Note: the PDK is modified. The flow below ran on ASAP7 with modified .lib files, in which the cells' delays, pin capacitances and power were randomly rescaled. The results are therefore not those of the original ASAP7. The other PDK files (.lef, .gds, wire RC) are unchanged.

**src/rtl/led_mode_pkg.sv**
```systemverilog
// Shared mode encoding for the board-UI LED mode controller.
// The two-bit mode value is also the encoding driven onto the mode output.
package led_mode_pkg;

  localparam int MODE_W = 2;

  localparam logic [MODE_W-1:0] MODE_BLINK   = 2'd0;
  localparam logic [MODE_W-1:0] MODE_WALK_L  = 2'd1;
  localparam logic [MODE_W-1:0] MODE_WALK_R  = 2'd2;
  localparam logic [MODE_W-1:0] MODE_BREATHE = 2'd3;

endpackage

```
**src/rtl/key_debounce.sv**
```systemverilog
// One push-button: two-flop synchroniser, then a counter that accepts a new level only
// after DEBOUNCE_CYCLES consecutive samples that differ from the current debounced level.
module key_debounce #(
  parameter int DEBOUNCE_CYCLES = 8192
) (
  input  logic clk_50m,
  input  logic rst,
  input  logic key_raw,
  output logic level,
  output logic pulse
);

  localparam int CNT_W = $clog2(DEBOUNCE_CYCLES);
  localparam logic [CNT_W-1:0] CNT_LAST = CNT_W'(DEBOUNCE_CYCLES - 1);

  logic             s1_q, s2_q;
  logic             level_q, level_d;
  logic             pulse_q, pulse_d;
  logic [CNT_W-1:0] cnt_q, cnt_d;

  // NOTE: every output of this block gets a default first, so no path leaves one unassigned and no latch is inferred.
  always_comb begin
    cnt_d   = '0;
    level_d = level_q;
    pulse_d = 1'b0;
    if (s2_q != level_q) begin
      if (cnt_q == CNT_LAST) begin
        level_d = s2_q;
        pulse_d = s2_q;
      end else begin
        cnt_d = cnt_q + CNT_W'(1);
      end
    end
  end

  // NOTE: state is updated with non-blocking assignments so every flop samples pre-edge values.
  always_ff @(posedge clk_50m or posedge rst) begin
    if (rst) begin
      s1_q    <= 1'b0;
      s2_q    <= 1'b0;
      level_q <= 1'b0;
      pulse_q <= 1'b0;
      cnt_q   <= '0;
    end else begin
      s1_q    <= key_raw;
      s2_q    <= s1_q;
      level_q <= level_d;
      pulse_q <= pulse_d;
      cnt_q   <= cnt_d;
    end
  end

  assign level = level_q;
  assign pulse = pulse_q;

endmodule

```
**src/rtl/led_mode_ctrl.sv**
```systemverilog
// Board-UI LED controller: debounced keys step through four LED modes, and a free-running
// prescaler paces the blink/walk patterns and the breathe PWM.
module led_mode_ctrl
  import led_mode_pkg::*;
#(
  parameter int NUM_KEYS        = 2,
  parameter int NUM_LEDS        = 4,
  parameter int DEBOUNCE_CYCLES = 8192,
  parameter int STEP_BITS       = 26,
  parameter int PWM_BITS        = 8
) (
  input  logic                clk_50m,
  input  logic                rst,
  input  logic [NUM_KEYS-1:0] key,
  output logic [NUM_LEDS-1:0] led,
  output logic [MODE_W-1:0]   mode,
  output logic [NUM_KEYS-1:0] key_level,
  output logic [NUM_KEYS-1:0] key_pulse
);

  localparam logic [PWM_BITS-1:0] DUTY_MAX = '1;

  for (genvar g = 0; g < NUM_KEYS; g++) begin : g_key
    key_debounce #(
      .DEBOUNCE_CYCLES(DEBOUNCE_CYCLES)
    ) u_debounce (
      .clk_50m(clk_50m),
      .rst    (rst),
      .key_raw(key[g]),
      .level  (key_level[g]),
      .pulse  (key_pulse[g])
    );
  end

  logic [STEP_BITS-1:0] prescaler_q;
  logic [MODE_W-1:0]    mode_q, mode_d;
  logic [NUM_LEDS-1:0]  led_q, led_d;
  logic [PWM_BITS-1:0]  duty_q, duty_d;
  logic                 dir_down_q, dir_down_d;
  logic                 reload;

  logic                step_tick, fine_tick;
  logic [PWM_BITS-1:0] pwm_cnt;

  assign step_tick = &prescaler_q;
  assign fine_tick = &prescaler_q[STEP_BITS-PWM_BITS-1:0];
  assign pwm_cnt   = prescaler_q[PWM_BITS-1:0];

  // Simultaneous next/previous presses cancel out and do not count as a mode entry.
  always_comb begin
    mode_d = mode_q;
    reload = 1'b0;
    case ({key_pulse[1], key_pulse[0]})
      2'b01: begin
        mode_d = mode_q + MODE_W'(1);
        reload = 1'b1;
      end
      2'b10: begin
        mode_d = mode_q - MODE_W'(1);
        reload = 1'b1;
      end
      default: ;
    endcase
  end

  always_comb begin
    led_d      = led_q;
    duty_d     = duty_q;
    dir_down_d = dir_down_q;
    if (reload) begin
      case (mode_d)
        MODE_BLINK:  led_d = '1;
        MODE_WALK_L: led_d = NUM_LEDS'(1);
        MODE_WALK_R: led_d = {1'b1, {(NUM_LEDS-1){1'b0}}};
        default: begin
          led_d      = '0;
          duty_d     = '0;
          dir_down_d = 1'b0;
        end
      endcase
    end else begin
      case (mode_q)
        MODE_BLINK:  if (step_tick) led_d = ~led_q;
        MODE_WALK_L: if (step_tick) led_d = {led_q[NUM_LEDS-2:0], led_q[NUM_LEDS-1]};
        MODE_WALK_R: if (step_tick) led_d = {led_q[0], led_q[NUM_LEDS-1:1]};
        default: begin
          led_d = {NUM_LEDS{pwm_cnt < duty_q}};
          // The ramp dwells one fine tick at each end while the direction turns.
          if (fine_tick) begin
            if (!dir_down_q) begin
              if (duty_q == DUTY_MAX) dir_down_d = 1'b1;
              else                    duty_d     = duty_q + PWM_BITS'(1);
            end else begin
              if (duty_q == '0) dir_down_d = 1'b0;
              else              duty_d     = duty_q - PWM_BITS'(1);
            end
          end
        end
      endcase
    end
  end

  always_ff @(posedge clk_50m or posedge rst) begin
    if (rst) begin
      prescaler_q <= '0;
      mode_q      <= MODE_BLINK;
      led_q       <= '0;
      duty_q      <= '0;
      dir_down_q  <= 1'b0;
    end else begin
      prescaler_q <= prescaler_q + STEP_BITS'(1);
      mode_q      <= mode_d;
      led_q       <= led_d;
      duty_q      <= duty_d;
      dir_down_q  <= dir_down_d;
    end
  end

  assign led  = led_q;
  assign mode = mode_q;

endmodule
```
**config.mk**
```make
export PLATFORM = asap7
export DESIGN_NAME = led_mode_ctrl
export DESIGN_NICKNAME = d
export VERILOG_FILES = /design/src/rtl/led_mode_pkg.sv /design/src/rtl/key_debounce.sv /design/src/rtl/led_mode_ctrl.sv
export SDC_FILE = /design/constraint.sdc
export NUM_CORES = 1
export LEC_CHECK = 0
export BUFFER_PORTS_ARGS = -buffer_cell BUFx2_ASAP7_75t_R
export CAP_MARGIN = 25
export CORE_MARGIN = 1
export CORE_UTILIZATION = 30
export CORNER = WC
export DETAILED_ROUTE_END_ITERATION = 16
export HOLD_SLACK_MARGIN = 6.0
export PLACE_DENSITY_LB_ADDON = 0.12
export SYNTH_ARGS = -nofsm -noshare
export SYNTH_HDL_FRONTEND = slang
export SYNTH_SLANG_ARGS = --single-unit
export WC_NLDM_LIB_FILES = /design/modified/asap7sc7p5t_AO_RVT_SS_nldm_211120.lib /design/modified/asap7sc7p5t_INVBUF_RVT_SS_nldm_220122.lib /design/modified/asap7sc7p5t_OA_RVT_SS_nldm_211120.lib /design/modified/asap7sc7p5t_SIMPLE_RVT_SS_nldm_211120.lib /design/modified/asap7sc7p5t_SEQ_RVT_SS_nldm_220123.lib
```
**constraint.sdc**
```tcl
# times in ps, capacitances in fF
create_clock -name clk_50m -period 780 [get_ports clk_50m]
set_input_delay 39 -clock clk_50m [delete_from_list [all_inputs] [get_ports clk_50m]]
set_output_delay 39 -clock clk_50m [all_outputs]
set_load 1 [all_outputs]
```
**asap7_excerpts/config.mk**
```make
# Some lines of asap7/config.mk
# A value set with ?= is a default, which the design's own settings replace.
export DONT_USE_CELLS          = *x1p*_ASAP7* *xp*_ASAP7*
export DONT_USE_CELLS          += SDF* ICG*
export MIN_ROUTING_LAYER       ?= M2
export MIN_CLK_ROUTING_LAYER   ?= M4
export MAX_ROUTING_LAYER       ?= M7
```
**asap7_excerpts/tech.lef**
```lef
# Some lines of asap7/lef/asap7_tech_1x_201209.lef
LAYER M2
  TYPE ROUTING ;
  DIRECTION HORIZONTAL ;
  WIDTH 0.018 ;
  PITCH 0.045 0.036 ;
END M2
LAYER M3
  TYPE ROUTING ;
  DIRECTION VERTICAL ;
  PITCH 0.036 ;
  WIDTH 0.018 ;
END M3
LAYER M4
  TYPE ROUTING ;
  DIRECTION HORIZONTAL ;
  PITCH 0.048 ;
  WIDTH 0.024 ;
END M4
LAYER M5
  TYPE ROUTING ;
  DIRECTION VERTICAL ;
  PITCH 0.048 ;
  WIDTH 0.024 ;
END M5
LAYER M6
  TYPE ROUTING ;
  DIRECTION HORIZONTAL ;
  PITCH 0.064 ;
  WIDTH 0.032 ;
END M6
LAYER M7
  TYPE ROUTING ;
  DIRECTION VERTICAL ;
  PITCH 0.064 ;
  WIDTH 0.032 ;
  TYPE ROUTING ;
  DIRECTION VERTICAL ;
END M7
# Some lines of asap7/lef/asap7sc7p5t_28_R_1x_220121a.lef
SITE asap7sc7p5t
  CLASS CORE ;
  SIZE 0.054 BY 0.270 ;
END asap7sc7p5t
```
**asap7_excerpts/setRC.tcl**
```tcl
# Some lines of asap7/setRC.tcl
# kohm/um and fF/um, for estimates until the routed wires are extracted.
set_layer_rc -layer M2 -resistance 4.62311E-02 -capacitance 1.84542E-01
set_layer_rc -layer M3 -resistance 3.63251E-02 -capacitance 1.53955E-01
set_layer_rc -layer M4 -resistance 2.03083E-02 -capacitance 1.89434E-01
set_layer_rc -layer M5 -resistance 1.93005E-02 -capacitance 1.71593E-01
set_layer_rc -layer M6 -resistance 1.18619E-02 -capacitance 1.76146E-01
set_layer_rc -layer M7 -resistance 1.25311E-02 -capacitance 1.47030E-01
set_wire_rc -signal -resistance 3.23151E-02 -capacitance 1.73323E-01
set_wire_rc -clock -resistance 5.13971E-02 -capacitance 1.44549E-01
```
**asap7_excerpts/modified/cells.lib**
```liberty
/* Modified .lib (not the original ASAP7 values) */
/* Excerpt of the modified library that the flow read. Cells: for some kinds of gate, the type with
   the most instances after synthesis of run 1. Some cells of the worst setup path after synthesis
   of run 1 are included. Delay tables are given for some arcs of that path, cut to the rows and
   columns near its slews and loads. Of an arc's conditions, only those that set its delay on the
   path are kept. The other tables are samples, cut to their first index points. Units and nominal
   conditions, the same in each file, are given once. Other cells, attributes and tables are
   omitted. */
/* /design/modified/asap7sc7p5t_AO_RVT_SS_nldm_211120.lib (modified) */
library (asap7sc7p5t_AO_RVT_SS_nldm_211120) {
  delay_model : table_lookup;
  capacitive_load_unit (1,ff);
  leakage_power_unit : "1pW";
  time_unit : "1ps";
  voltage_unit : "1V";
  input_threshold_pct_fall : 50;
  input_threshold_pct_rise : 50;
  nom_voltage : 0.63;
  output_threshold_pct_fall : 50;
  output_threshold_pct_rise : 50;
  slew_lower_threshold_pct_fall : 10;
  slew_lower_threshold_pct_rise : 10;
  slew_upper_threshold_pct_fall : 90;
  slew_upper_threshold_pct_rise : 90;
  lu_table_template (delay_template_7x7_x1) {
    variable_1 : input_net_transition;
    variable_2 : total_output_net_capacitance;
  }
  cell (AO21x1_ASAP7_75t_R) {
    area : 0.08748;
    leakage_power () {
      value : 2473.13;
    }
    pin (Y) {
      direction : output;
      function : "(A1 * A2) + (B)";
      timing () {
        related_pin : "A1";
        timing_sense : positive_unate;
        timing_type : combinational;
        cell_rise (delay_template_7x7_x1) {
          index_1 ("5, 10");
          index_2 ("0.72, 1.44, 2.88");
          values ( \
            "19.6243, 23.8002, 31.4939", \
            "20.6286, 24.807, 32.4995" \
          );
        }
      }
    }
    pin (A1) {
      direction : input;
      capacitance : 0.401315;
    }
    pin (A2) {
      direction : input;
      capacitance : 0.412037;
    }
    pin (B) {
      direction : input;
      capacitance : 0.41273;
    }
  }
}
/* /design/modified/asap7sc7p5t_INVBUF_RVT_SS_nldm_220122.lib (modified) */
library (asap7sc7p5t_INVBUF_RVT_SS_nldm_211120) {
  lu_table_template (delay_template_7x7_x1) {
    variable_1 : input_net_transition;
    variable_2 : total_output_net_capacitance;
  }
  cell (BUFx2_ASAP7_75t_R) {
    area : 0.0729;
    leakage_power () {
      value : 2942;
    }
    pin (Y) {
      direction : output;
      function : "A";
    }
    pin (A) {
      direction : input;
      capacitance : 0.45585;
    }
  }
  cell (BUFx6f_ASAP7_75t_R) {
    area : 0.1458;
    pin (Y) {
      direction : output;
      function : "A";
      timing () {
        related_pin : "A";
        timing_sense : positive_unate;
        timing_type : combinational;
        cell_fall (delay_template_7x7_x1) {
          index_1 ("20, 40, 80");
          index_2 ("5.76, 11.52");
          values ( \
            "28.6513, 33.6759", \
            "34.7956, 39.7939", \
            "44.041, 49.3375" \
          );
        }
      }
    }
    pin (A) {
      direction : input;
      capacitance : 1.00732;
    }
  }
  cell (INVx1_ASAP7_75t_R) {
    area : 0.04374;
    leakage_power () {
      value : 954.663;
    }
    pin (Y) {
      direction : output;
      function : "!A";
      timing () {
        related_pin : "A";
        timing_sense : negative_unate;
        timing_type : combinational;
        cell_rise (delay_template_7x7_x1) {
          index_1 ("5, 10");
          index_2 ("0.72, 1.44, 2.88");
          values ( \
            "4.76929, 7.01918, 11.4618", \
            "5.61864, 7.88405, 12.3317" \
          );
        }
      }
    }
    pin (A) {
      direction : input;
      capacitance : 0.463013;
    }
  }
}
/* /design/modified/asap7sc7p5t_OA_RVT_SS_nldm_211120.lib (modified) */
library (asap7sc7p5t_OA_RVT_SS_nldm_211120) {
  lu_table_template (delay_template_7x7_x1) {
    variable_1 : input_net_transition;
    variable_2 : total_output_net_capacitance;
  }
  cell (OAI21x1_ASAP7_75t_R) {
    area : 0.11664;
    leakage_power () {
      value : 2386.51;
    }
    pin (Y) {
      direction : output;
      function : "(!A1 * !A2) + (!B)";
      timing () {
        related_pin : "A1";
        timing_sense : negative_unate;
        timing_type : combinational;
        cell_rise (delay_template_7x7_x1) {
          index_1 ("5, 10");
          index_2 ("0.72, 1.44");
          values ( \
            "9.3695, 12.2687", \
            "10.2442, 13.1297" \
          );
        }
      }
    }
    pin (A1) {
      direction : input;
      capacitance : 0.894569;
    }
    pin (A2) {
      direction : input;
      capacitance : 0.760699;
    }
    pin (B) {
      direction : input;
      capacitance : 1.01578;
    }
  }
}
/* /design/modified/asap7sc7p5t_SIMPLE_RVT_SS_nldm_211120.lib (modified) */
library (asap7sc7p5t_SIMPLE_RVT_SS_nldm_211120) {
  lu_table_template (delay_template_7x7_x1) {
    variable_1 : input_net_transition;
    variable_2 : total_output_net_capacitance;
  }
  power_lut_template (power_template_7x7_x1) {
    variable_1 : input_transition_time;
    variable_2 : total_output_net_capacitance;
  }
  cell (AND3x1_ASAP7_75t_R) {
    area : 0.08748;
    leakage_power () {
      value : 1733.97;
    }
    pin (Y) {
      direction : output;
      function : "(A * B * C)";
      timing () {
        related_pin : "A";
        timing_sense : positive_unate;
        timing_type : combinational;
        cell_rise (delay_template_7x7_x1) {
          index_1 ("5, 10, 20");
          index_2 ("0.72, 1.44");
          values ( \
            "15.5342, 18.3601", \
            "16.1206, 18.9299", \
            "17.4647, 20.2822" \
          );
        }
      }
      internal_power () {
        related_pin : "C";
        rise_power (power_template_7x7_x1) {
          index_1 ("5, 10");
          index_2 ("0.72, 1.44");
          values ( \
            "0.102579, 0.106391", \
            "0.100131, 0.103858" \
          );
        }
      }
    }
    pin (A) {
      direction : input;
      capacitance : 0.598048;
    }
    pin (B) {
      direction : input;
      capacitance : 0.557135;
    }
    pin (C) {
      direction : input;
      capacitance : 0.556274;
    }
  }
  cell (FAx1_ASAP7_75t_R) {
    area : 0.20412;
    leakage_power () {
      value : 4627.25;
    }
    pin (CON) {
      direction : output;
      function : "(!A * !B) + (!A * !CI) + (!B * !CI)";
      timing () {
        related_pin : "A";
        timing_sense : negative_unate;
        timing_type : combinational;
        cell_rise (delay_template_7x7_x1) {
          index_1 ("5, 10");
          index_2 ("0.72, 1.44");
          values ( \
            "21.7681, 28.7319", \
            "23.0396, 30.0248" \
          );
        }
      }
    }
    pin (SN) {
      direction : output;
      function : "(A * B * !CI) + (A * !B * CI) + (!A * B * CI) + (!A * !B * !CI)";
    }
    pin (A) {
      direction : input;
      capacitance : 1.44602;
    }
    pin (B) {
      direction : input;
      capacitance : 1.5822;
    }
    pin (CI) {
      direction : input;
      capacitance : 1.20065;
    }
  }
  cell (NAND2x1_ASAP7_75t_R) {
    area : 0.08748;
    leakage_power () {
      value : 887.313;
    }
    pin (Y) {
      direction : output;
      function : "(!A) + (!B)";
      timing () {
        related_pin : "A";
        timing_sense : negative_unate;
        timing_type : combinational;
        cell_rise (delay_template_7x7_x1) {
          index_1 ("5, 10, 20");
          index_2 ("0.72, 1.44, 2.88");
          values ( \
            "7.5481, 9.9415, 14.6274", \
            "8.3772, 10.7912, 15.4965", \
            "10.1611, 12.5604, 17.266" \
          );
        }
      }
    }
    pin (A) {
      direction : input;
      capacitance : 0.971144;
    }
    pin (B) {
      direction : input;
      capacitance : 0.970666;
    }
  }
  cell (NOR2x1_ASAP7_75t_R) {
    area : 0.08748;
    leakage_power () {
      value : 1677.14;
    }
    pin (Y) {
      direction : output;
      function : "(!A * !B)";
      timing () {
        related_pin : "A";
        timing_sense : negative_unate;
        timing_type : combinational;
        cell_rise (delay_template_7x7_x1) {
          index_1 ("5, 10");
          index_2 ("0.72, 1.44, 2.88");
          values ( \
            "6.97235, 9.2974, 13.8968", \
            "7.7884, 10.1307, 14.749" \
          );
        }
      }
    }
    pin (A) {
      direction : input;
      capacitance : 1.02482;
    }
    pin (B) {
      direction : input;
      capacitance : 1.04166;
    }
  }
  cell (OR3x1_ASAP7_75t_R) {
    area : 0.08748;
    leakage_power () {
      value : 1826.64;
    }
    pin (Y) {
      direction : output;
      function : "(A) + (B) + (C)";
    }
    pin (A) {
      direction : input;
      capacitance : 0.609589;
    }
    pin (B) {
      direction : input;
      capacitance : 0.567102;
    }
    pin (C) {
      direction : input;
      capacitance : 0.567681;
    }
  }
  cell (OR4x1_ASAP7_75t_R) {
    area : 0.10206;
    pin (Y) {
      direction : output;
      function : "(A) + (B) + (C) + (D)";
      timing () {
        related_pin : "D";
        timing_sense : positive_unate;
        timing_type : combinational;
        cell_fall (delay_template_7x7_x1) {
          index_1 ("10, 20, 40, 80");
          index_2 ("0.72, 1.44");
          values ( \
            "50.3818, 55.8712", \
            "51.9433, 57.4399", \
            "54.7159, 60.2189", \
            "59.4853, 65.0584" \
          );
        }
      }
    }
    pin (A) {
      direction : input;
      capacitance : 0.614927;
    }
    pin (B) {
      direction : input;
      capacitance : 0.565967;
    }
    pin (C) {
      direction : input;
      capacitance : 0.561497;
    }
    pin (D) {
      direction : input;
      capacitance : 0.58269;
    }
  }
  cell (TIEHIx1_ASAP7_75t_R) {
    area : 0.04374;
    leakage_power () {
      value : 1.62507;
    }
    pin (H) {
      direction : output;
      function : "1";
    }
  }
  cell (XOR2x1_ASAP7_75t_R) {
    area : 0.17496;
    pin (Y) {
      direction : output;
      function : "(A * !B) + (!A * B)";
      timing () {
        related_pin : "B";
        timing_sense : negative_unate;
        timing_type : combinational;
        when : "A";
        cell_rise (delay_template_7x7_x1) {
          index_1 ("5, 10, 20");
          index_2 ("0.72, 1.44, 2.88");
          values ( \
            "9.10388, 12.0796, 17.7948", \
            "9.80703, 12.8206, 18.5744", \
            "11.1857, 14.2142, 20.0285" \
          );
        }
      }
    }
    pin (A) {
      direction : input;
      capacitance : 1.29497;
    }
    pin (B) {
      direction : input;
      capacitance : 1.30205;
    }
  }
  cell (XOR2x2_ASAP7_75t_R) {
    area : 0.16038;
    leakage_power () {
      value : 2633.22;
    }
    pin (Y) {
      direction : output;
      function : "(A * !B) + (!A * B)";
      internal_power () {
        related_pin : "B";
        when : "!A";
        rise_power (power_template_7x7_x1) {
          index_1 ("5, 10, 20");
          index_2 ("1.44, 2.88, 5.76");
          values ( \
            "0.20976, 0.216176, 0.223386", \
            "0.208472, 0.214629, 0.221899", \
            "0.206731, 0.212643, 0.219775" \
          );
        }
      }
    }
    pin (A) {
      direction : input;
      capacitance : 0.779475;
    }
    pin (B) {
      direction : input;
      capacitance : 0.829064;
    }
  }
}
/* /design/modified/asap7sc7p5t_SEQ_RVT_SS_nldm_220123.lib (modified) */
library (asap7sc7p5t_SEQ_RVT_SS_nldm_220123) {
  lu_table_template (delay_template_7x7) {
    variable_1 : input_net_transition;
    variable_2 : total_output_net_capacitance;
  }
  power_lut_template (passive_power_template_7x1) {
    variable_1 : input_transition_time;
  }
  cell (DFFASRHQNx1_ASAP7_75t_R) {
    area : 0.37908;
    leakage_power () {
      value : 5285.79;
    }
    pin (QN) {
      direction : output;
      function : "IQN";
      timing () {
        related_pin : "CLK";
        timing_sense : non_unate;
        timing_type : rising_edge;
        cell_fall (delay_template_7x7) {
          index_1 ("5, 10, 20");
          index_2 ("2.88, 5.76");
          values ( \
            "85.1931, 102.044", \
            "86.715, 103.555", \
            "89.7351, 106.582" \
          );
        }
      }
    }
    pin (CLK) {
      direction : input;
      capacitance : 0.390584;
      internal_power () {
        when : "(!D * !RESETN * !SETN * !QN)";
        rise_power (passive_power_template_7x1) {
          index_1 ("5, 10, 20");
          values ( \
            "0.2059, 0.204375, 0.20196" \
          );
        }
      }
    }
    pin (D) {
      direction : input;
      capacitance : 0.47503;
    }
    pin (RESETN) {
      direction : input;
      capacitance : 0.633622;
    }
    pin (SETN) {
      direction : input;
      capacitance : 0.923769;
    }
    ff (IQN,IQNN) {
      clear : "!SETN";
      clocked_on : "CLK";
      next_state : "!D";
      preset : "!RESETN";
    }
  }
}
```
The following results are with the modified .lib, not the original.
### Cells and area after synthesis of run 1, for the excerpt's cell types

Cells by type:

| cell type | count | total area (µm²) |
|---|---|---|
| DFFASRHQNx1 | 75 | 28.431 |
| INVx1 | 33 | 1.443 |
| AND3x1 | 31 | 2.712 |
| BUFx2 | 23 | 1.677 |
| NAND2x1 | 21 | 1.837 |
| OR3x1 | 19 | 1.662 |
| XOR2x2 | 18 | 2.887 |
| OAI21x1 | 18 | 2.100 |
| AO21x1 | 16 | 1.400 |
| NOR2x1 | 12 | 1.050 |
| OR4x1 | 9 | 0.919 |
| BUFx6f | 2 | 0.292 |
| FAx1 | 1 | 0.204 |
| XOR2x1 | 1 | 0.175 |
| TIEHIx1 | 1 | 0.044 |
| other types (20) | 107 | 12.437 |
| total | 387 | 59.268 |

### Slew, load and delay along the worst setup path after synthesis of run 1

Ideal clock, no wire load.

| launch | value |
|---|---|
| kind | register to register |
| launch clock arrival | 0.0 ps |

Arc by arc:

| cell type | pins | edges | slew at the input (ps) | load (fF) | cell delay (ps) |
|---|---|---|---|---|---|
| DFFASRHQNx1 | CLK to QN | rise to fall | 0.0 | 3.86 | 89.4 |
| OR5x2 | C to Y | fall to fall | 56.8 | 2.62 | 86.1 |
| OR4x1 | D to Y | fall to fall | 34.6 | 1.01 | 56.2 |
| BUFx6f | A to Y | fall to fall | 22.6 | 6.72 | 30.3 |
| OR4x2 | C to Y | fall to fall | 16.6 | 3.21 | 70.0 |
| OR4x1 | D to Y | fall to fall | 32.9 | 1.36 | 58.6 |
| OR2x2 | B to Y | fall to fall | 25.8 | 1.26 | 34.8 |
| XOR2x1 | B to Y | fall to rise | 14.7 | 0.48 | 9.4 |

| end of the path | value |
|---|---|
| arrival time | 434.8 ps |
| data required time | 751.7 ps |
| path slack | 316.9 ps |

The following results are with the modified .lib, not the original.
==> flow_summary.toml, run 1 <==
[pwr]
clkPwrFrac_pct = 54.1
swShare_pct = 27.83
internal-power_uw = 92.31
pwr-share-seq_pct = 40.1
power_switching_uw = 35.92
peakVddDrop_v = 0.0008803
power_density_nw_per_um2 = 1930
p_leak_nw = 868.1
pwr-share-comb_pct = 5.8

[sta]
tightest_slew_ps = 235.3
setup_tns_ps = 0
rsz0062_at_grt = "false"
skew_ps = 5.660
fin_crit_sh_pct = 63.82
finalCriticalPeriod_ps = 497.8
final_max_slew_viol_count = 0
hold_viol = 0
maxSlewHeadroom_pct = 26.46
max_freq_mhz = 2009
setup_viol = 0
holdWs_ps = 11.08
setup_ws_ps = 282.2

[outcome]
status = "finished, final reports clean"

[synthesis]
synth_simple_gate_area_share_pct = 22.73
syn_inst = 387
yosysSeqAreaShare_pct = 47.97
async_flop_share_pct = 100.0
synth_area_um2 = 59.27
synthAdderAreaFrac_pct = 0.5658
synth_commonest_cells = "DFFASRHQNx1, INVx1, AND3x1, BUFx2"
yosysMostFrequentCell = "DFFASRHQNx1"
synth_seq_cells = 75
yosysWarnings = 1
yosysTopAreaCell = "DFFASRHQNx1"
synth_comb_area_leader = "simple AND/OR/NAND/NOR gates"
synth_ff_type = "DFFASRHQNx1"
postSynthAreaPerCell_um2 = 0.1531
synth_cell_types = 35
yosysTopAreaCellShare_pct = 47.97
synth_xor_area_share_pct = 8.684
synth-compound-area-share_pct = 13.78
netlist_top_cells_area = "DFFASRHQNx1, XOR2x2, AND3x1"

[worst_setup_path]
cp_cell_sequence = "OR5x2 -> OR4x1 -> OR4x2 -> OR4x1 -> OR2x2 -> XOR2x1"
cp-end-kind = "flop"
critPathSlowestCell = "DFFASRHQNx1"
slowest_delay_ps = 101
critPathKind = "flop to flop"
worstPathArrival_ps = 553
required_ps = 835
rr_startpoint = "prescaler_q[2]"
cpMostUsedCell = "OR4x1"
crit_start = "prescaler_q[2]"
cp.buffers_inverters = 0
worstPathMaxFanout = 10
cp-start-kind = "flop"
cp_top_family = "simple AND/OR/NAND/NOR gates"

[layout]
drive_above_1_share_pct = 26.07
nNetsFinal = 468
n_antenna_cell = 0
areaGrowthSynthToFinish_pct = 12.87
finalInstanceArea_um2 = 66.89
stdcell_count = 570

[routing]
vias = 3627
drcViolationCount = 0
drt-initial-drc-count = 42
routedWlPerCell_um = 1.707
drt-pass1-iter-count = 3
viasPerCell = 6.363
antenna_left = 0
routed_wl_um = 973

[clocking]
cts_resized = 0
clk_path_buf_depth = 2
clock_latency_ps = 80
cts_tree = "done"
cts_num_sinks = 75
cts_setup_buffers = 0
cts_max_level = 3
hold_buffers = 6
cts_buffers = 9
cts-root-buf = "BUFx4"
path_clk_slew_ps = 32

[global_route]
grt_max_degree = 76
grt_pass1_wl_mm = 1.581
grt_usage_pct = 4.729
overflow = 0
grt_pass1_vias = 3276

[die]
die_y_um = 16.06
die_w_um = 16.06
fp-row-count = 51
die-area_um2 = 257.8
ioPinCount = 14
core-area_um2 = 192.6
start_util_pct = 30.77

[min_path]
hold_path.class = "input port to asynchronous set/reset pin"

[placed_design]
dpl_worst_slack_ps = 285.9
place_inst = 548
port_buffers = 13
placed_area_um2 = 64.21
gp_congestion = 0.5456
dpl.hpwl_um = 655.5

[job]
maxCapViolCount = 0
-- worst paths after layout --
path	slack (ps)	to	depth (start not counted)
setup / recovery	282	prescaler_q[24]	6
hold / removal	11	g_key[0].u_debounce.cnt_q[12]	2
setup reg to reg	282	prescaler_q[24]	6
hold reg to reg	43	g_key[0].u_debounce.s2_q	1
max in group asynchronous	710	led[2]	2
min in group clk_50m	26	g_key[1].u_debounce.s1_q	4
-- logic make-up after synthesis --
kind of cell    after synthesis
compound gates               71
xor+xnor                     32
fa+ha+maj                     2
buf+inv                      61
flops                        75
other cells                   1
simple gates                145
-- power groups by stage --
stage / logic [mW] / registers, mW / clock network (mW)
2_1_floorplan: 0.00634 / 0.0530 / 0
3_3_place_gp: 0.00700 / 0.0531 / 0
3_5_place_dp: 0.00699 / 0.0531 / 0
4_1_cts: 0.00752 / 0.0517 / 0.0723
5_1_grt: 0.00811 / 0.0517 / 0.0751
6_report: 0.00749 / 0.0517 / 0.0699
-- routing by layer --
metal  routed length [um]  track usage [%]
M7                      0                0
M6                      0                0
M5                     17            1.397
M4                     48            1.830
M3                    471            9.205
M2                    436            10.72
-- cell usage in the layout, fill, tap and decap left out, types with 2 or more instances in the layout --
master and instances:
OR5x1 6, AO21x1 16, AND4x1 5, OR4x1 9, OR2x2 12, XOR2x2 18, AOI22x1 5, INVx3 2
NAND2x1 21, AO22x1 6, TIEHIx1 75, AND5x1 2, BUFx4 9, AND2x2 21, AND3x1 31, OA21x2 8
XNOR2x2 13, DFFASRHQNx1 75, INVx1 32, OAI21x1 18, OA211x2 8, OR4x2 2, AOI21x1 7, OR3x1 19
NOR2x1 12, BUFx2 20, NOR3x1 3
-- through the flow --
| stage | util [%] | total power, mW |
|---|---|---|
| floorplan | - | 0.05937 |
| global placement | 33.34 | 0.06014 |
| detailed placement | 33.34 | 0.06014 |
| CTS | 34.73 | 0.1315 |
| global route | 34.73 | 0.1349 |
| finish | 34.73 | 0.1291 |
-- registers in the layout, indices dropped and copies added, names as in the netlist --
signal and cells:
g_key.u_debounce.level 2, led 4, g_key.u_debounce.cnt_q 26, g_key.u_debounce.s1_q 2, dir_down_q 1, mode 2, g_key.u_debounce.s2_q 2, prescaler_q 26
duty_q 8, g_key.u_debounce.pulse 2
-- layout make-up --
class / count / area (um^2)
Tap cell: 102 / 2.974
Multi-Input combinational cell: 250 / 27.12
Inverter: 33 / 1.458
Fill cell: 924 / 125.7
Clock inverter: 4 / 0.8165
Sequential cell: 75 / 28.43
Timing Repair Buffer: 19 / 1.385
Clock buffer: 12 / 1.429
Tie cell: 75 / 3.281
Note: power is estimated with default switching activity, not from simulation.
==> run 2, diff against run 1 <==
- ABC_AREA: not set -> 1
- clock period: 780 -> 410 ps (I/O delays scaled with it)
The following results are with the modified .lib, not the original.
==> run 2 against run 1 <==
Register-to-register slack worse by 170 ps. Critical endpoint is now duty_q[6]. Hold slack better by 0.17 ps. Critical path type unchanged. First-iteration DRC count up 40%. Synthesized cell count up 25%. Die area up 9.8%. Flip-flop and latch count unchanged.
==> flow_summary.toml, run 2 <==
[clocking]
clk_path_buf_depth = 2
path_clk_slew_ps = 32
cts-root-buf = "BUFx4"
cts_tree = "done"
cts_max_level = 3
clock_latency_ps = 81
cts_buffers = 9
cts_num_sinks = 75

[sta]
fin_crit_sh_pct = 73.05
hold_viol = 0
setup_viol = 0
finalCriticalPeriod_ps = 299.5
final_max_slew_viol_count = 0
max_freq_mhz = 3339
skew_ps = 7.059
tightest_slew_ps = 171.0
setup_tns_ps = 0
maxSlewHeadroom_pct = 46.55
rsz0062_at_grt = "false"

[routing]
vias = 4003
drcViolationCount = 0
viasPerCell = 5.760
antenna_left = 0
routedWlPerCell_um = 1.535
drt-initial-drc-count = 59
drt-pass1-iter-count = 3
routed_wl_mm = 1.067

[synthesis]
synth_seq_cells = 75
postSynthAreaPerCell_um2 = 0.1365
yosysTopAreaCellShare_pct = 43.12
yosysWarnings = 1
synth_area_um2 = 65.93
netlist_top_cells_area = "DFFASRHQNx1, NAND2x1, AND3x1"
yosysMostFrequentCell = "INVx1"
syn_inst = 483
async_flop_share_pct = 100.0
synth_ff_type = "DFFASRHQNx1"
synth_commonest_cells = "INVx1, DFFASRHQNx1, NAND2x1, AND3x1, OAI21x1"
synth_cell_types = 29
yosysSeqAreaShare_pct = 43.12
yosysTopAreaCell = "DFFASRHQNx1"

[worst_setup_path]
critPathKind = "flop to flop"
cp-start-kind = "flop"
worstPathArrival_ps = 354
required_ps = 465
cp-end-kind = "flop"
worstPathMaxFanout = 7

[layout]
fillCellCount = 1041
mostFrequentLayoutCell = "INVx1"
n_antenna_cell = 0
nNetsFinal = 587
drive_above_1_share_pct = 20.61
largestRegisters = "g_key.u_debounce.cnt_q: 26 flops, prescaler_q: 26 flops, duty_q: 8 flops"
areaGrowthSynthToFinish_pct = 14.68
stdcell_count = 695
final_cell_mix = "INVx1, DFFASRHQNx1, TIEHIx1, NAND2x1, AND3x1"
finalInstanceArea_um2 = 75.61

[global_route]
grt_pass1_vias = 3904
grt_pass1_wl_mm = 1.797
grt_max_degree = 48
grt_usage_pct = 4.906
overflow = 0

[die]
die-area_um2 = 283.0
core-area_um2 = 215.7
die_w_um = 16.82
die_y_um = 16.82
fp-row-count = 54
start_util_pct = 30.56
ioPinCount = 14

[placed_design]
place_inst = 669
dpl.hpwl_um = 798.5
gp_congestion = 0.5439
port_buffers = 13
placed_area_um2 = 72.45

[pwr]
peakVddDrop_v = 0.001897
power_density_nw_per_um2 = 3656
p_leak_nw = 1002

[job]
maxCapViolCount = 0

[outcome]
status = "finished, final reports clean"

[min_path]
hold_path.class = "input port to asynchronous set/reset pin"
run 2: changes by cell type after synthesis, moves of 18 or more:
cell,previous run,this run
INVx1,33,87
NAND2x1,21,65
NOR2x1,12,36
AND3x1,31,51
NAND3x1,0,19
OAI21x1,18,37
OR3x1,19,0
BUFx2,23,5
run 2: power breakdown:
part,leakage (nW),switching (mW),internal (mW)
registers,189,0.00108,0.0961
clock network,64.0,0.0579,0.106
logic,750,0.00945,0.00467
run 2: cell type report:
| type | count | area [um^2] | share of cell area, % |
|---|---|---|---|
| tap | 108 | 3.149 | 4.165 |
| timing repair buffer | 25 | 1.910 | 2.526 |
| inverter | 93 | 4.170 | 5.515 |
| clock buffer | 15 | 2.114 | 2.796 |
| sequential | 75 | 28.43 | 37.60 |
| tie | 75 | 3.281 | 4.339 |
| multi-input combinational | 303 | 32.24 | 42.63 |
| clock inverter | 1 | 0.3208 | 0.4242 |
run 2: through the flow:
stage                     setup WS [ps]  hold slack (ps)  power (mW)  util, %
final                             110.5            11.25      0.2765    35.05
after global routing              101.3            9.213      0.2874    35.05
after CTS                         110.1            17.33      0.2809    35.05
after detailed placement          116.2            27.36      0.1134    33.58
after global placement            117.5            27.33      0.1133    33.58
after floorplan                   153.5            5.037      0.1110        -
run 2: final timing paths:
path / start / endpoint / slack (ps) / cells past startpoint
setup / recovery: dir_down_q / duty_q[6] / 110 / 10
hold reg to reg: g_key[0].u_debounce.s1_q / g_key[0].u_debounce.s2_q / 47 / 1
hold / removal: rst / g_key[1].u_debounce.s1_q / 11 / 4
min in group clk_50m: key[1] / g_key[1].u_debounce.s1_q / 31 / 5
max in group asynchronous: rst / prescaler_q[23] / 269 / 5
setup reg to reg: dir_down_q / duty_q[6] / 110 / 10
run 2: metal layers:
layer  wire length [um]  share of wire, %  global-route usage [%]
M7                    0                 0                       0
M6                    0                 0                       0
M5                   16               1.5                   1.191
M4                   42               3.9                   1.538
M3                  545                51                   10.10
M2                  462                43                   11.04
run 2: kinds of logic after synthesis:
family          count (synthesis)  synth area share (%)
simple gates                  206                 30.19
fa+ha+maj                       2                0.5086
xor+xnor                       27                 6.568
other cells                     1               0.06634
buf+inv                       104                 7.917
compound gates                 68                 11.63
flops                          75                 43.12
run 2: repair_timing:
action,CTS,global route
setup buffers,0,0
endpoints found under the hold margin,48,0
gates resized for setup,0,0
setup endpoints to repair,0,0
hold buffers,10,0
run 2: critical path, cell delays in order, from the launching register on:
cell	delay [ps]
DFFASRHQNx1	109
BUFx3	49
XOR2x2	31
NAND2x1	16
INVx1	8
NAND2x1	10
OAI22x1	12
AND2x2	15
NOR2x1	8
NAND2x1	8
NAND2x2	6
==> run 3, diff against run 2 <==
- clock period: 410 -> 250 ps (I/O delays scaled with it)
The following results are with the modified .lib, not the original.
==> run 3 against run 2 <==
The flow now finishes with violations (setup timing). Flip-flop and latch count unchanged. Setup slack worse by 120 ps. Non-clock buffer count up 60. Sequential power grew 63%. Critical path depth stayed put. Via count up 5.3%. Hold slack improved by 9.3 ps. Sequential share of layout area is 2.7 points lower. Largest cell class unchanged.
==> flow_summary.toml, run 3 (synthesized netlist as in run 2, its figures left out) <==
[placed_design]
place_inst = 720
port_buffers = 13
gp_congestion = 0.5436
placed_area_um2 = 77.35
dpl.hpwl_um = 852.9

[die]
start_util_pct = 30.56
core-area_um2 = 215.7
die-area_um2 = 283.0
ioPinCount = 14
fp-row-count = 54
die_y_um = 16.82
die_w_um = 16.82

[routing]
drt-pass1-iter-count = 4
drt-initial-drc-count = 65
antenna_left = 0
routedWlPerCell_um = 1.489
drcViolationCount = 0
vias = 4216
viasPerCell = 5.577
routed_wl_mm = 1.126

[worst_setup_path]
critPathCapture = "duty_q[6]"
cp-end-kind = "flop"
crit-reg2reg-capture = "duty_q[6]"
rr_startpoint = "dir_down_q"
required_ps = 307
rrSetupSlack_ps = -6
critPathKind = "flop to flop"
rr_worst_depth = 10
crit_start = "dir_down_q"
worstPathArrival_ps = 313
worstPathMaxFanout = 7
cp-start-kind = "flop"

[sta]
max_freq_mhz = 3905
setup_viol = 7
holdWs_ps = 20.51
fin_crit_sh_pct = 102.4
skew_ps = 7.132
finalCriticalPeriod_ps = 256.1
hold_viol = 0
rsz0062_at_grt = "true"
maxSlewHeadroom_pct = 43.22
tightest_slew_ps = 181.7
setup_ws_ps = -6.112
final_max_slew_viol_count = 0

[pwr]
internal-power_uw = 274.1
peakVddDrop_v = 0.002119
pwr-share-comb_pct = 7.0
swShare_pct = 30.18
power_density_nw_per_um2 = 4835
power_switching_uw = 119.0
clkPwrFrac_pct = 52.6
pwr-share-seq_pct = 40.4
p_leak_nw = 1262

[clocking]
cts-root-buf = "BUFx4"
clock_latency_ps = 82
cts_num_sinks = 75
cts_tree = "done"
clk_path_buf_depth = 2
cts_max_level = 3
cts_buffers = 9
path_clk_slew_ps = 37

[layout]
finalInstanceArea_um2 = 81.58
stdcell_count = 756
largestRegisters = "g_key.u_debounce.cnt_q: 26 flops, prescaler_q: 26 flops, duty_q: 8 flops"
drive_above_1_share_pct = 29.94
mostFrequentLayoutCell = "INVx1"
final_cell_mix = "INVx1, DFFASRHQNx1, TIEHIx1, NAND2x1, BUFx3"
areaGrowthSynthToFinish_pct = 23.73
n_antenna_cell = 0
nNetsFinal = 648
fillCellCount = 1116

[global_route]
grt_usage_pct = 5.093
overflow = 0
grt_pass1_vias = 4001
grt_max_degree = 33
grt_pass1_wl_mm = 1.875

[outcome]
status = "finished with violations"
violations = "setup timing"

[min_path]
hold_path.class = "input port to flop"

[job]
maxCapViolCount = 0
-- run 3: changes by cell type in the layout (fill, tap and decap cells not counted), sizes merged --
cell	delta
BUF	+55
NOR2	+1
INV	+5
-- run 3: power by group through the flow --
stage,sequential [mW],clock (mW),combinational [mW]
5_1_grt,0.159,0.221,0.0296
4_1_cts,0.159,0.214,0.0272
3_5_place_dp,0.164,0,0.0238
2_1_floorplan,0.164,0,0.0175
6_report,0.159,0.208,0.0275
3_3_place_gp,0.164,0,0.0236
-- run 3: worst min-delay path by stage --
stage | start | end | slack (ps) | depth (start not counted)
6_report | key[1] | g_key[1].u_debounce.s1_q | 21 | 5
3_5_place_dp | key[1] | g_key[1].u_debounce.s1_q | 19 | 1
5_1_grt | key[1] | g_key[1].u_debounce.s1_q | 15 | 5
2_1_floorplan | key[0] | g_key[0].u_debounce.s1_q | -3 | 0
3_3_place_gp | key[1] | g_key[1].u_debounce.s1_q | 19 | 1
4_1_cts | key[1] | g_key[1].u_debounce.s1_q | 15 | 5
-- run 3: cell type report --
class,instances,area [um^2],area share (%)
flip-flops and latches,75,28.43,34.85
clock inverters,6,0.7873,0.9651
tie cells,75,3.281,4.021
well taps,108,3.149,3.861
clock buffers,10,1.181,1.448
multi-input cells,304,32.89,40.32
repair buffers,85,7.596,9.312
inverters,93,4.257,5.219
-- run 3: through the flow --
stage / setup TNS [ps] / utilization, % / worst slack [ps] / power, mW
floorplan: 0 / - / 0.02469 / 0.1814
global placement: -1.017 / 35.85 / -0.6089 / 0.1874
detailed placement: -4.065 / 35.85 / -2.792 / 0.1877
CTS: -23.64 / 37.27 / -6.673 / 0.4000
global route: -113.9 / 37.81 / -14.98 / 0.4099
finish: -15.51 / 37.81 / -6.112 / 0.3944
-- run 3: critical path, cell delays in order, from the launching register on --
cell and delay, ps:
DFFASRHQNx1 91, BUFx6f 36, XOR2x2 29, NAND2x2 12, INVx2 6, NAND2x2 9
OAI22x1 11, AND2x2 16, NOR2x1 7, NAND2x1 8, NAND2x2 6
-- run 3: per-layer routing --
layer | vias to the layer above | wire length [um] | global-route usage (%)
M1 | 1743 | - | -
M2 | 2359 | 513 | 12.43
M3 | 93 | 552 | 9.815
M4 | 21 | 42 | 1.385
M5 | 0 | 18 | 1.277
M6 | 0 | 0 | 0
M7 | - | 0 | 0
-- run 3: repair_timing --
item                                    CTS  global route
pin swaps                                 7            20
hold buffers                             12             0
endpoints found under the hold margin    34             0
endpoints found under the setup margin    9            16
setup buffers                             2             6
gates cloned                              0             1
resized for setup                         3            12
